**src/rtl/io_bank.sv**
```systemverilog
// io_bank: memory-mapped GPIO, timer with compare IRQ and 8N1 UART TX.
// Read data is combinational from pre-edge state; writes land on the edge.
module io_bank #(
  parameter int CLK_DIV  = 104,
  parameter int GPIO_W   = 8,
  parameter int FIFO_LOG = 2
) (
  input  logic              clk,
  input  logic              reset,
  input  logic [7:0]        io_addr,
  input  logic              io_en,
  input  logic              io_we,
  input  logic [31:0]       io_data_write,
  output logic [31:0]       io_data_read,
  input  logic [GPIO_W-1:0] gpio_in,
  output logic [GPIO_W-1:0] gpio_out,
  output logic              uart_tx,
  output logic              timer_irq
);
  localparam int DEPTH = 1 << FIFO_LOG;
  localparam int BW    = $clog2(CLK_DIV);

  typedef enum logic [1:0] {IDLE, START, DATA, STOP} state_t;

  logic [5:0] sel;
  logic       wr;
  logic       unused_addr;
  assign sel         = io_addr[7:2];
  assign wr          = io_en & io_we;
  assign unused_addr = ^io_addr[1:0];

  logic wr_gpio, wr_cmp, wr_tstat, wr_tx, wr_ustat;
  assign wr_gpio  = wr && (sel == 6'd0);
  assign wr_cmp   = wr && (sel == 6'd3);
  assign wr_tstat = wr && (sel == 6'd4);
  assign wr_tx    = wr && (sel == 6'd5);
  assign wr_ustat = wr && (sel == 6'd6);

  logic [GPIO_W-1:0] sync1, sync2;

  always_ff @(posedge clk or posedge reset) begin
    if (reset) begin
      gpio_out <= '0;
      sync1    <= '0;
      sync2    <= '0;
    end else begin
      sync1 <= gpio_in;
      sync2 <= sync1;
      if (wr_gpio) gpio_out <= io_data_write[GPIO_W-1:0];
    end
  end

  logic [31:0] counter, compare;
  logic        flag;

  // A compare hit on the same edge as a W1C keeps the flag set.
  always_ff @(posedge clk or posedge reset) begin
    if (reset) begin
      counter <= '0;
      compare <= '1;
      flag    <= 1'b0;
    end else begin
      counter <= counter + 32'd1;
      if (wr_cmp) compare <= io_data_write;
      if (counter == compare) flag <= 1'b1;
      else if (wr_tstat && io_data_write[0]) flag <= 1'b0;
    end
  end
  assign timer_irq = flag;

  logic [7:0]          mem [DEPTH];
  logic [FIFO_LOG-1:0] wp, rp;
  logic [FIFO_LOG:0]   cnt;
  logic                full, empty, push, pop, ovf;

  assign full  = cnt == (FIFO_LOG+1)'(DEPTH);
  assign empty = cnt == '0;
  assign push  = wr_tx & ~full;

  always_ff @(posedge clk) begin
    if (push) mem[wp] <= io_data_write[7:0];
  end

  always_ff @(posedge clk or posedge reset) begin
    if (reset) begin
      wp  <= '0;
      rp  <= '0;
      cnt <= '0;
      ovf <= 1'b0;
    end else begin
      if (push) wp <= wp + 1'b1;
      if (pop)  rp <= rp + 1'b1;
      if (push && !pop)      cnt <= cnt + 1'b1;
      else if (!push && pop) cnt <= cnt - 1'b1;
      if (wr_tx && full) ovf <= 1'b1;
      else if (wr_ustat && io_data_write[3]) ovf <= 1'b0;
    end
  end

  state_t      st, ns;
  logic [BW-1:0] baud;
  logic [2:0]  bit_idx;
  logic [7:0]  shifter;
  logic        bit_end;

  assign bit_end = baud == BW'(CLK_DIV - 1);

  always_ff @(posedge clk or posedge reset) begin
    if (reset) st <= IDLE;
    else       st <= ns;
  end

  always_comb begin
    ns  = st;
    pop = 1'b0;
    unique case (st)
      IDLE: if (!empty) begin
        ns  = START;
        pop = 1'b1;
      end
      START: if (bit_end) ns = DATA;
      DATA:  if (bit_end && bit_idx == 3'd7) ns = STOP;
      STOP: if (bit_end) begin
        if (!empty) begin
          ns  = START;
          pop = 1'b1;
        end else begin
          ns = IDLE;
        end
      end
      default: ns = IDLE;
    endcase
  end

  always_ff @(posedge clk or posedge reset) begin
    if (reset) begin
      baud    <= '0;
      bit_idx <= '0;
      shifter <= '0;
    end else if (pop) begin
      shifter <= mem[rp];
      baud    <= '0;
      bit_idx <= '0;
    end else if (st != IDLE) begin
      if (bit_end) begin
        baud <= '0;
        if (st == DATA) bit_idx <= bit_idx + 3'd1;
      end else begin
        baud <= baud + 1'b1;
      end
    end
  end

  always_comb begin
    uart_tx = 1'b1;
    unique case (st)
      START:   uart_tx = 1'b0;
      DATA:    uart_tx = shifter[bit_idx];
      default: uart_tx = 1'b1;
    endcase
  end

  logic busy;
  assign busy = st != IDLE;

  always_comb begin
    io_data_read = '0;
    if (io_en) begin
      unique case (1'b1)
        sel == 6'd0: io_data_read = 32'(gpio_out);
        sel == 6'd1: io_data_read = 32'(sync2);
        sel == 6'd2: io_data_read = counter;
        sel == 6'd3: io_data_read = compare;
        sel == 6'd4: io_data_read = {31'd0, flag};
        sel == 6'd6: io_data_read = {28'd0, ovf, busy, empty, full};
        default:     io_data_read = '0;
      endcase
    end
  end
endmodule

```
**config.mk**
```make
export PLATFORM = asap7
export DESIGN_NAME = io_bank
export DESIGN_NICKNAME = d
export VERILOG_FILES = /design/src/rtl/io_bank.sv
export SDC_FILE = /design/constraint.sdc
export NUM_CORES = 1
export LEC_CHECK = 0
export ABC_AREA = 1
export BUFFER_PORTS_ARGS = -buffer_cell BUFx2_ASAP7_75t_R
export CORE_UTILIZATION = 28
export CORNER = BC
export DETAILED_ROUTE_END_ITERATION = 6
export HOLD_SLACK_MARGIN = 6.0
export SLEW_MARGIN = 20
export SYNTH_ARGS = -nofsm -noshare
export SYNTH_HDL_FRONTEND = slang
export SYNTH_SLANG_ARGS = --single-unit
```
**constraint.sdc**
```tcl
# times in ps, capacitances in fF
create_clock -name clk -period 590 [get_ports clk]
set_input_delay 118 -clock clk [delete_from_list [all_inputs] [get_ports clk]]
set_output_delay 118 -clock clk [all_outputs]
set_load 10 [all_outputs]
```
==> results.py, run 1 <==
metrics = {
    "routing": {
        "drc": 0,
        "drt-total-wl_um": 2561,
        "antenna_left": 0,
        "wire_per_inst_um": 2.023,
        "vias": 8050,
        "vias_per_cell": 6.359,
        "dr.first_iter.drc_count": 183,
        "dr.pass1.iters": 4,
    },
    "sta": {
        "fin_tns_setup_ps": 0,
        "clock-skew-final_ps": 5.088,
        "fmax_ghz": 2.177,
        "rsz0062_at_grt": "false",
        "period_share_pct": 77.87,
        "worst_pin_slew_ps": 199.0,
        "finalHoldViolCount": 0,
        "min_period_ps": 459.4,
        "setup_violations": 0,
        "drv_slew": 0,
        "fin_hold_ws_ps": 30.18,
        "worst_slew_margin_rel_pct": 37.81,
    },
    "power": {
        "vdd_ir_drop_max_v": 0.002081,
        "switching_share_pct": 31.12,
        "p_clk_share_pct": 49.6,
        "p_sw_mw": 0.2583,
        "p_seq_share_pct": 38.7,
        "finalPower_mw": 0.8301,
        "pwr-share-comb_pct": 11.7,
        "internal_power_mw": 0.5717,
        "p_leak_nw": 81.01,
        "power_density_mw_per_mm2": 5627,
    },
    "clocking": {
        "cts_resized": 0,
        "htree_levels": 4,
        "post-cts-setup-buffers": 0,
        "cts.clk_slew.worst_paths_ps": 13,
        "cts_inserted_buffers": 17,
        "clock_sinks": 149,
        "root_buffer": "BUFx4",
        "cts_buffer_depth": 2,
        "clock_latency_ps": 66,
        "cts_tree": "done",
        "hold_buffers": 0,
    },
    "global_routing": {
        "grt_pass1_vias": 7497,
        "grt_pass1_wl_um": 3993,
        "overflow": 0,
        "track_usage_pct": 5.965,
        "grt_max_degree": 76,
    },
    "logic_synthesis": {
        "syn_area_um2": 126.0,
        "synthCells": 895,
        "ys.flop_type": "DFFASRHQNx1",
        "yosysMostFrequentCell": "INVx1",
        "synth_top_area_share_pct": 35.20,
        "ys_warn_count": 1,
        "yosys-top-cells-count": "INVx1, NOR2x1, DFFASRHQNx1",
        "syn_area_per_cell_um2": 0.1408,
        "yosysTopAreaCell": "DFFASRHQNx1",
        "synthTopCellsByArea": "DFFASRHQNx1, NOR2x1, DFFHQNx1",
        "netlist-cell-type-count": 41,
        "async_flop_share_pct": 78.52,
        "synth-seq-area-share_pct": 42.60,
        "ys_ff_latch": 149,
    },
    "worst_setup_path": {
        "worst-path-max-fanout": 16,
        "critPathCapture": "io_data_read[23]",
        "r2r_cells": 4,
        "crit_type": "input port to output pin",
        "end_kind": "output pin",
        "cp_data_arrival_time_ps": 341,
        "cp.required_ps": 472,
        "regToRegStartpoint": "rp[1]",
        "startpoint_type": "input port",
        "startpoint": "io_addr[5]",
        "reg2reg_slack_ps": 344,
        "regToRegEndpoint": "shifter[7]",
    },
    "placement": {
        "post_dp_cell_area_um2": 139.6,
        "dp.final_hpwl_um": 1933,
        "io_buffers": 91,
        "gp_congestion": 0.5462,
    },
    "hold_path": {
        "hp-class": "flip-flop to flip-flop",
    },
    "die": {
        "initial_core_util_pct": 28.27,
        "core_area_um2": 445.8,
        "die_x_um": 23.21,
        "ios": 94,
        "num_rows": 78,
        "chipHeight_um": 23.21,
        "die_area_um2": 538.9,
    },
    "cells_and_area": {
        "area_growth_pct": 17.07,
        "final_design_area_no_fill_um2": 147.5,
        "diodes": 0,
        "drive_above_1_share_pct": 25.50,
        "final_net_count": 1149,
    },
    "outcome": {
        "status": "complete, no violations",
    },
    "run": {
        "maxCapViolCount": 0,
    },
}
==> critical path, cell delays in order <==
cell and delay [ps]:
BUFx2 15, NOR2x1 15, AND2x4 21, AND3x1 69, BUFx6f 33, AOI22x1 13
NOR2x1 10, BUFx2 27
==> routing by layer <==
| layer | global-route usage (%) | vias to the layer above | routed length [um] |
|---|---|---|---|
| M3 | 12.20 | 311 | 1291 |
| M4 | 1.562 | 91 | 146 |
| M5 | 2.206 | 0 | 106 |
| M1 | - | 3129 | - |
| M2 | 13.16 | 4519 | 1017 |
| M7 | 0 | - | 0 |
| M6 | 0 | 0 | 0 |
==> sequential cells by signal, indices dropped and copies added, names as in the netlist <==
name       cells
st             2
wp             2
counter       32
gpio_out       8
rp             2
sync2          8
baud           7
mem           32
cnt            3
shifter        8
compare       32
ovf            1
sync1          8
bit_idx        3
timer_irq      1
==> worst min-delay path by stage <==
stage,slack [ps],cells past startpoint,end,startpoint
6_report,30,1,sync2[5],sync1[5]
5_1_grt,32,1,sync2[3],sync1[3]
4_1_cts,30,1,sync2[5],sync1[5]
3_5_place_dp,31,1,sync2[3],sync1[3]
3_3_place_gp,31,1,sync2[6],sync1[6]
2_1_floorplan,31,1,sync2[0],sync1[0]
==> power groups by stage <==
stage,Sequential (mW),Clock (mW),Combinational (mW)
global route,0.322,0.433,0.102
finish,0.321,0.412,0.0971
detailed placement,0.329,0,0.0966
CTS,0.322,0.419,0.0969
global placement,0.329,0,0.0960
floorplan,0.327,0,0.0803
==> final cells by class <==
| class | count | area (um2) |
|---|---|---|
| clock buffers | 19 | 4.243 |
| clock inverters | 13 | 3.324 |
| fillers | 2095 | 298.3 |
| inverters | 151 | 6.721 |
| multi-input cells | 561 | 62.05 |
| flip-flops and latches | 149 | 53.68 |
| well taps | 156 | 4.549 |
| tie cells | 117 | 5.118 |
| repair buffers | 100 | 7.829 |
==> cells in the final DEF, fill, tap and decap left out, types with 4 or more instances in the layout <==
cell	count
INVx1	144
NAND2x2	13
INVx2	6
OA21x2	37
AND3x1	23
BUFx2	91
AOI22x1	31
AND4x1	12
NOR2x1	120
XNOR2x2	4
AO32x1	4
CKINVDCx5p33	6
BUFx3	6
AO21x1	51
XOR2x2	57
NOR3x1	6
NAND3x1	8
NOR2x2	5
NAND2x1	88
DFFASRHQNx1	117
DFFHQNx1	32
TIEHIx1	117
AND2x2	12
AOI21x1	24
OA22x2	4
BUFx10	17
OR4x1	9
OAI21x1	29
==> cells by family (layout without fill, tap and decap cells) <==
group	Yosys count	in the layout	synth area share, %
buf+inv	184	283	8.122
compound gates	191	191	17.22
other cells	1	117	0.03471
flops	149	149	42.60
xor+xnor	62	62	7.902
simple gates	308	308	24.12
==> metrics by stage <==
| step | utilization [%] | worst slack, ps | instances |
|---|---|---|---|
| after floorplan | - | 131.4 | 1011 |
| after global placement | 31.28 | 139.1 | 1232 |
| after detailed placement | 31.32 | 139.5 | 1233 |
| after CTS | 33.02 | 138.7 | 1265 |
| after global routing | 33.09 | 129.5 | 1266 |
| final | 33.09 | 130.6 | 1266 |
Note: power is estimated with default switching activity, not from simulation.
==> run 2: changes to the inputs <==
==> constraint.sdc (replaced) <==
# times in ps, capacitances in fF
create_clock -name clk -period 400 [get_ports clk]
set_input_delay 80 -clock clk [delete_from_list [all_inputs] [get_ports clk]]
set_output_delay 80 -clock clk [all_outputs]
set_load 10 [all_outputs]
==> run 2 against run 1 <==
Compared with the run above:
- hold slack got worse by 17 ps
- critical path depth stayed put
- sequential share of layout area rose by 0.64 points
- utilization shrank 0.57 points
- count of clock-buffer cells in the layout shrank 1
- largest power group unchanged
- highest routed layer unchanged
==> results.py, run 2 (synthesized netlist as in run 1, its figures left out) <==
metrics = {
    "outcome": {
        "status": "complete, no violations",
    },
    "die": {
        "die_area_um2": 538.9,
        "die_x_um": 23.21,
        "num_rows": 78,
        "initial_core_util_pct": 28.27,
        "ios": 94,
        "chipHeight_um": 23.21,
        "core_area_um2": 445.8,
    },
    "clocking": {
        "root_buffer": "BUFx4",
        "clock_sinks": 149,
        "cts_resized": 0,
        "clock_latency_ps": 64,
        "cts_buffer_depth": 2,
        "cts_inserted_buffers": 17,
        "htree_levels": 4,
        "hold_buffers": 0,
        "cts_tree": "done",
        "cts.clk_slew.worst_paths_ps": 14,
        "post-cts-setup-buffers": 0,
    },
    "worst_setup_path": {
        "worst-path-max-fanout": 10,
        "crit_type": "input port to output pin",
        "cp.required_ps": 320,
        "regToRegEndpoint": "mem[0][7]",
        "r2r_cells": 6,
        "regToRegStartpoint": "cnt[1]",
        "cp_data_arrival_time_ps": 272,
        "startpoint_type": "input port",
        "end_kind": "output pin",
        "reg2reg_slack_ps": 155,
    },
    "sta": {
        "drv_slew": 0,
        "fmax_ghz": 2.845,
        "worst_slew_margin_rel_pct": 43.20,
        "fin_tns_setup_ps": 0,
        "min_period_ps": 351.5,
        "finalHoldViolCount": 0,
        "setup_violations": 0,
        "worst_pin_slew_ps": 181.8,
        "period_share_pct": 87.88,
        "clock-skew-final_ps": 3.492,
        "rsz0062_at_grt": "false",
    },
    "routing": {
        "dr.first_iter.drc_count": 147,
        "vias_per_cell": 6.333,
        "vias": 8049,
        "drt-total-wl_um": 2550,
        "dr.pass1.iters": 3,
        "drc": 0,
        "wire_per_inst_um": 2.006,
        "antenna_left": 0,
    },
    "cells_and_area": {
        "drive_above_1_share_pct": 25.83,
        "diodes": 0,
        "area_growth_pct": 15.04,
        "final_net_count": 1154,
        "fill_cells": 2103,
        "final_cell_mix": "INVx1, NOR2x1, DFFASRHQNx1, TIEHIx1, BUFx2",
        "reg_top3": "compare x32, counter x32, mem x32",
        "layout_commonest_cell": "INVx1",
        "final_cells": 1271,
    },
    "global_routing": {
        "grt_pass1_vias": 7615,
        "track_usage_pct": 5.923,
        "grt_max_degree": 54,
        "grt_pass1_wl_um": 3993,
        "overflow": 0,
    },
    "hold_path": {
        "min_from": "gpio_in[7]",
        "whs_endpoint": "sync1[7]",
        "hp-class": "input port to flip-flop",
        "hold_depth": 1,
    },
    "placement": {
        "dp.final_hpwl_um": 1956,
        "gp_congestion": 0.5589,
        "place_inst": 1239,
        "io_buffers": 91,
    },
    "power": {
        "p_leak_nw": 80.37,
        "vdd_ir_drop_max_v": 0.002843,
        "power_density_mw_per_mm2": 7771,
    },
    "run": {
        "maxCapViolCount": 0,
    },
}
[run 2: cell types whose count changed in the layout (fill, tap and decap cells not counted), sizes merged]
| cell | delta |
|---|---|
| BUF | +4 |
| CKINVDC | -9 |
| INV | +10 |
[run 2: where the power goes]
| group | switching, mW | internal [mW] | leakage [nW] |
|---|---|---|---|
| sequential | 0.0193 | 0.455 | 18.0 |
| combinational | 0.0870 | 0.0561 | 58.2 |
| clock | 0.248 | 0.261 | 4.20 |
[run 2: how the worst max path moves through the flow]
stage,start,end,slack [ps],depth (start not counted)
6_report,io_addr[6],io_data_read[7],48,8
5_1_grt,io_addr[6],io_data_read[7],43,8
4_1_cts,io_addr[6],io_data_read[7],49,8
3_5_place_dp,io_addr[6],io_data_read[7],50,8
3_3_place_gp,io_addr[6],io_data_read[7],49,8
2_1_floorplan,io_addr[6],io_data_read[8],99,7
[run 2: layout make-up]
type	count	area, um2	share of cell area, %
multi-input cells	561	62.05	42.80
flip-flops and latches	149	53.68	37.03
repair buffers	105	8.150	5.622
inverters	151	6.721	4.636
tie cells	117	5.118	3.530
well taps	156	4.549	3.138
clock buffers	18	3.441	2.374
clock inverters	14	1.254	0.8649
[run 2: metrics by stage]
stage                     hold slack, ps  instance area, um2  power [mW]  setup WS (ps)  util [%]
after floorplan                    30.83               131.1      0.6003          99.28         -
after global placement             31.15               140.1      0.6285          48.53     31.43
after detailed placement           31.28               140.3      0.6291          49.85     31.47
after CTS                          10.66               145.0       1.136          48.81     32.52
after global routing               8.971               145.0       1.161          42.97     32.52
final                              13.48               145.0       1.127          48.49     32.52
[run 2: routing by layer]
metal	GRT usage [%]	vias up	wire length [um]
M1	-	3139	-
M5	1.943	0	95
M3	12.15	295	1288
M4	1.743	86	160
M2	13.06	4529	1006
M7	0	-	0
M6	0	0	0
[run 2: worst max-delay path, cell delays in order]
cell and delay (ps):
BUFx2 13, NOR2x2 14, AND2x4 21, AND3x1 55, BUFx3 31, AOI22x1 11, AOI21x1 12, BUFx2 29
==> run 3: changes to the inputs <==
--- a/config.mk
+++ b/config.mk
@@ -5,8 +5,7 @@
 export SDC_FILE = /design/constraint.sdc
 export NUM_CORES = 1
 export LEC_CHECK = 0
-export ABC_AREA = 1
-export BUFFER_PORTS_ARGS = -buffer_cell BUFx2_ASAP7_75t_R
+export BUFFER_PORTS_ARGS = -buffer_cell BUFx4_ASAP7_75t_R
 export CORE_UTILIZATION = 28
 export CORNER = BC
 export DETAILED_ROUTE_END_ITERATION = 6
==> run 3 against run 2 <==
Compared with the run above:
- hold slack gained 6.5 ps
- design area shrank 7.2%
- utilization grew 1.1 points
- sequential cell count is the same
- first-iteration DRC count grew 55%
- critical path depth is the same
- clock power grew 18%
- routed wire length shrank 5.8%
- count of clock-buffer cells in the layout grew 5
- die area shrank 9.3%
- largest cell class is now registers
- highest routed layer is now M7
==> results.py, run 3 <==
metrics = {
    "outcome": {
        "status": "complete, no violations",
    },
    "clocking": {
        "hold_buffers": 0,
        "cts_buffer_depth": 2,
        "clock_latency_ps": 64,
        "htree_levels": 4,
        "cts.clk_slew.worst_paths_ps": 12,
        "clock_sinks": 149,
        "cts_inserted_buffers": 17,
        "cts_resized": 0,
        "cts_tree": "done",
        "post-cts-setup-buffers": 0,
        "root_buffer": "BUFx4",
    },
    "worst_setup_path": {
        "r2r_cells": 5,
        "reg2reg_slack_ps": 121,
        "worst-path-max-fanout": 30,
        "crit_type": "input port to output pin",
        "end_kind": "output pin",
        "cp_data_arrival_time_ps": 279,
        "regToRegStartpoint": "counter[0]",
        "cp.required_ps": 320,
        "regToRegEndpoint": "counter[31]",
        "startpoint_type": "input port",
    },
    "run": {
        "maxCapViolCount": 0,
    },
    "power": {
        "p_leak_nw": 79.08,
        "p_sw_mw": 0.3277,
        "internal_power_mw": 0.9052,
        "p_clk_share_pct": 48.5,
        "vdd_ir_drop_max_v": 0.002919,
        "switching_share_pct": 26.58,
        "p_seq_share_pct": 40.7,
        "pwr-share-comb_pct": 10.8,
        "finalPower_mw": 1.233,
        "power_density_mw_per_mm2": 9166,
    },
    "sta": {
        "clock-skew-final_ps": 5.031,
        "min_period_ps": 358.5,
        "fmax_ghz": 2.789,
        "finalHoldViolCount": 0,
        "worst_slew_margin_rel_pct": 53.58,
        "setup_violations": 0,
        "final.setup.worst_slack_ps": 41.48,
        "rsz0062_at_grt": "false",
        "fin_tns_setup_ps": 0,
        "worst_pin_slew_ps": 148.6,
        "drv_slew": 0,
        "period_share_pct": 89.63,
    },
    "logic_synthesis": {
        "yosysTopAreaCell": "DFFASRHQNx1",
        "async_flop_share_pct": 78.52,
        "synth_top_area_share_pct": 39.19,
        "synth-seq-area-share_pct": 47.43,
        "synthCells": 746,
        "syn_area_per_cell_um2": 0.1517,
        "ys_ff_latch": 149,
        "ys.flop_type": "DFFASRHQNx1",
        "yosys-top-cells-count": "DFFASRHQNx1, NAND2x1, OA21x2",
        "ys_warn_count": 1,
        "yosysMostFrequentCell": "DFFASRHQNx1",
        "synthTopCellsByArea": "DFFASRHQNx1, DFFHQNx1, OA21x2",
        "syn_area_um2": 113.2,
        "netlist-cell-type-count": 33,
    },
    "routing": {
        "drc": 0,
        "dr.pass1.iters": 4,
        "dr.first_iter.drc_count": 228,
        "drt-total-wl_um": 2402,
        "vias_per_cell": 6.784,
        "vias": 7374,
        "wire_per_inst_um": 2.210,
        "antenna_left": 0,
    },
    "die": {
        "initial_core_util_pct": 28.28,
        "ios": 94,
        "chipHeight_um": 22.11,
        "die_area_um2": 488.6,
        "die_x_um": 22.11,
        "num_rows": 74,
        "core_area_um2": 400.3,
    },
    "hold_path": {
        "whs_endpoint": "sync1[7]",
        "hold_depth": 1,
        "hp-class": "input port to flip-flop",
        "min_from": "gpio_in[7]",
    },
    "cells_and_area": {
        "reg_top3": "compare x32, counter x32, mem x32",
        "final_cell_mix": "DFFASRHQNx1, TIEHIx1, NAND2x1, BUFx4, OA21x2",
        "diodes": 0,
        "final_net_count": 978,
        "area_growth_pct": 18.85,
        "drive_above_1_share_pct": 37.59,
    },
    "global_routing": {
        "track_usage_pct": 6.153,
        "grt_pass1_wl_um": 3722,
        "overflow": 0,
        "grt_max_degree": 60,
        "grt_pass1_vias": 6904,
    },
    "placement": {
        "dp.final_hpwl_um": 1747,
        "io_buffers": 91,
        "gp_congestion": 0.5617,
        "pre_cts_ws_ps": 42.08,
    },
}
==> run 3: cell types whose count changed after synthesis, sizes merged, moves of 16 or more <==
cell and change:
AND2 +30, AO21 -37, AOI22 -31, BUF +21, INV -94, NOR2 -115
OA21 +47, OA211 +18, OAI21 -16, OAI22 +34, OR3 +32, XNOR2 +26
XOR2 -31
==> run 3: worst max-delay path by stage <==
| stage | startpoint | to | slack (ps) | depth (start not counted) |
|---|---|---|---|---|
| after floorplan | io_addr[4] | io_data_read[0] | 78 | 6 |
| after global placement | io_addr[4] | io_data_read[0] | 44 | 7 |
| after detailed placement | io_addr[4] | io_data_read[1] | 42 | 8 |
| after CTS | io_addr[4] | io_data_read[1] | 41 | 8 |
| after global routing | io_addr[4] | io_data_read[1] | 38 | 8 |
| final | io_addr[4] | io_data_read[1] | 41 | 8 |
==> run 3: critical path: stages <==
cell and delay, ps:
BUFx4 18, OR4x1 45, OR3x1 28, BUFx6f 24
OAI22x1 16, AO21x1 17, OA21x2 18, BUFx4 25
==> run 3: cell type report <==
| class | count | area [um2] |
|---|---|---|
| Inverter | 57 | 2.522 |
| Timing Repair Buffer | 99 | 10.22 |
| Clock inverter | 9 | 0.9623 |
| Multi-Input combinational cell | 485 | 52.75 |
| Fill cell | 1871 | 265.8 |
| Sequential cell | 149 | 53.68 |
| Tap cell | 148 | 4.316 |
| Clock buffer | 23 | 4.943 |
| Tie cell | 117 | 5.118 |
==> run 3: kinds of logic (layout without fill, tap and decap cells) <==
family,count (synthesis),count (layout),share of synthesized area (%)
other cells,1,117,0.03864
simple gates,235,235,18.79
flops,149,149,47.43
xor+xnor,57,57,8.077
buf+inv,111,188,5.926
compound gates,193,193,19.73
==> run 3: metrics by stage <==
stage / util [%] / instances / hold slack, ps / area, um2
after global routing: 33.61 / 1087 / 13.83 / 134.5
after floorplan: - / 862 / 30.83 / 118.3
after detailed placement: 32.13 / 1055 / 31.19 / 128.6
after CTS: 33.61 / 1087 / 17.02 / 134.5
final: 33.61 / 1087 / 20.00 / 134.5
after global placement: 32.13 / 1055 / 31.24 / 128.6
==> run 3: routing by layer <==
layer / GRT usage (%) / vias up / wire (um)
M7: 0 / - / 5
M6: 0 / 2 / 0
M5: 2.422 / 2 / 108
M4: 1.938 / 89 / 174
M3: 11.55 / 317 / 1125
M2: 14.40 / 4194 / 988
M1: - / 2770 / -
==> run 3: power by group through the flow <==
stage / Clock, mW / Combinational (mW) / Sequential, mW
after detailed placement: 0 / 0.133 / 0.513
final: 0.599 / 0.133 / 0.501
after global placement: 0 / 0.133 / 0.513
after floorplan: 0 / 0.0962 / 0.510
after global routing: 0.625 / 0.140 / 0.502
after CTS: 0.608 / 0.134 / 0.501
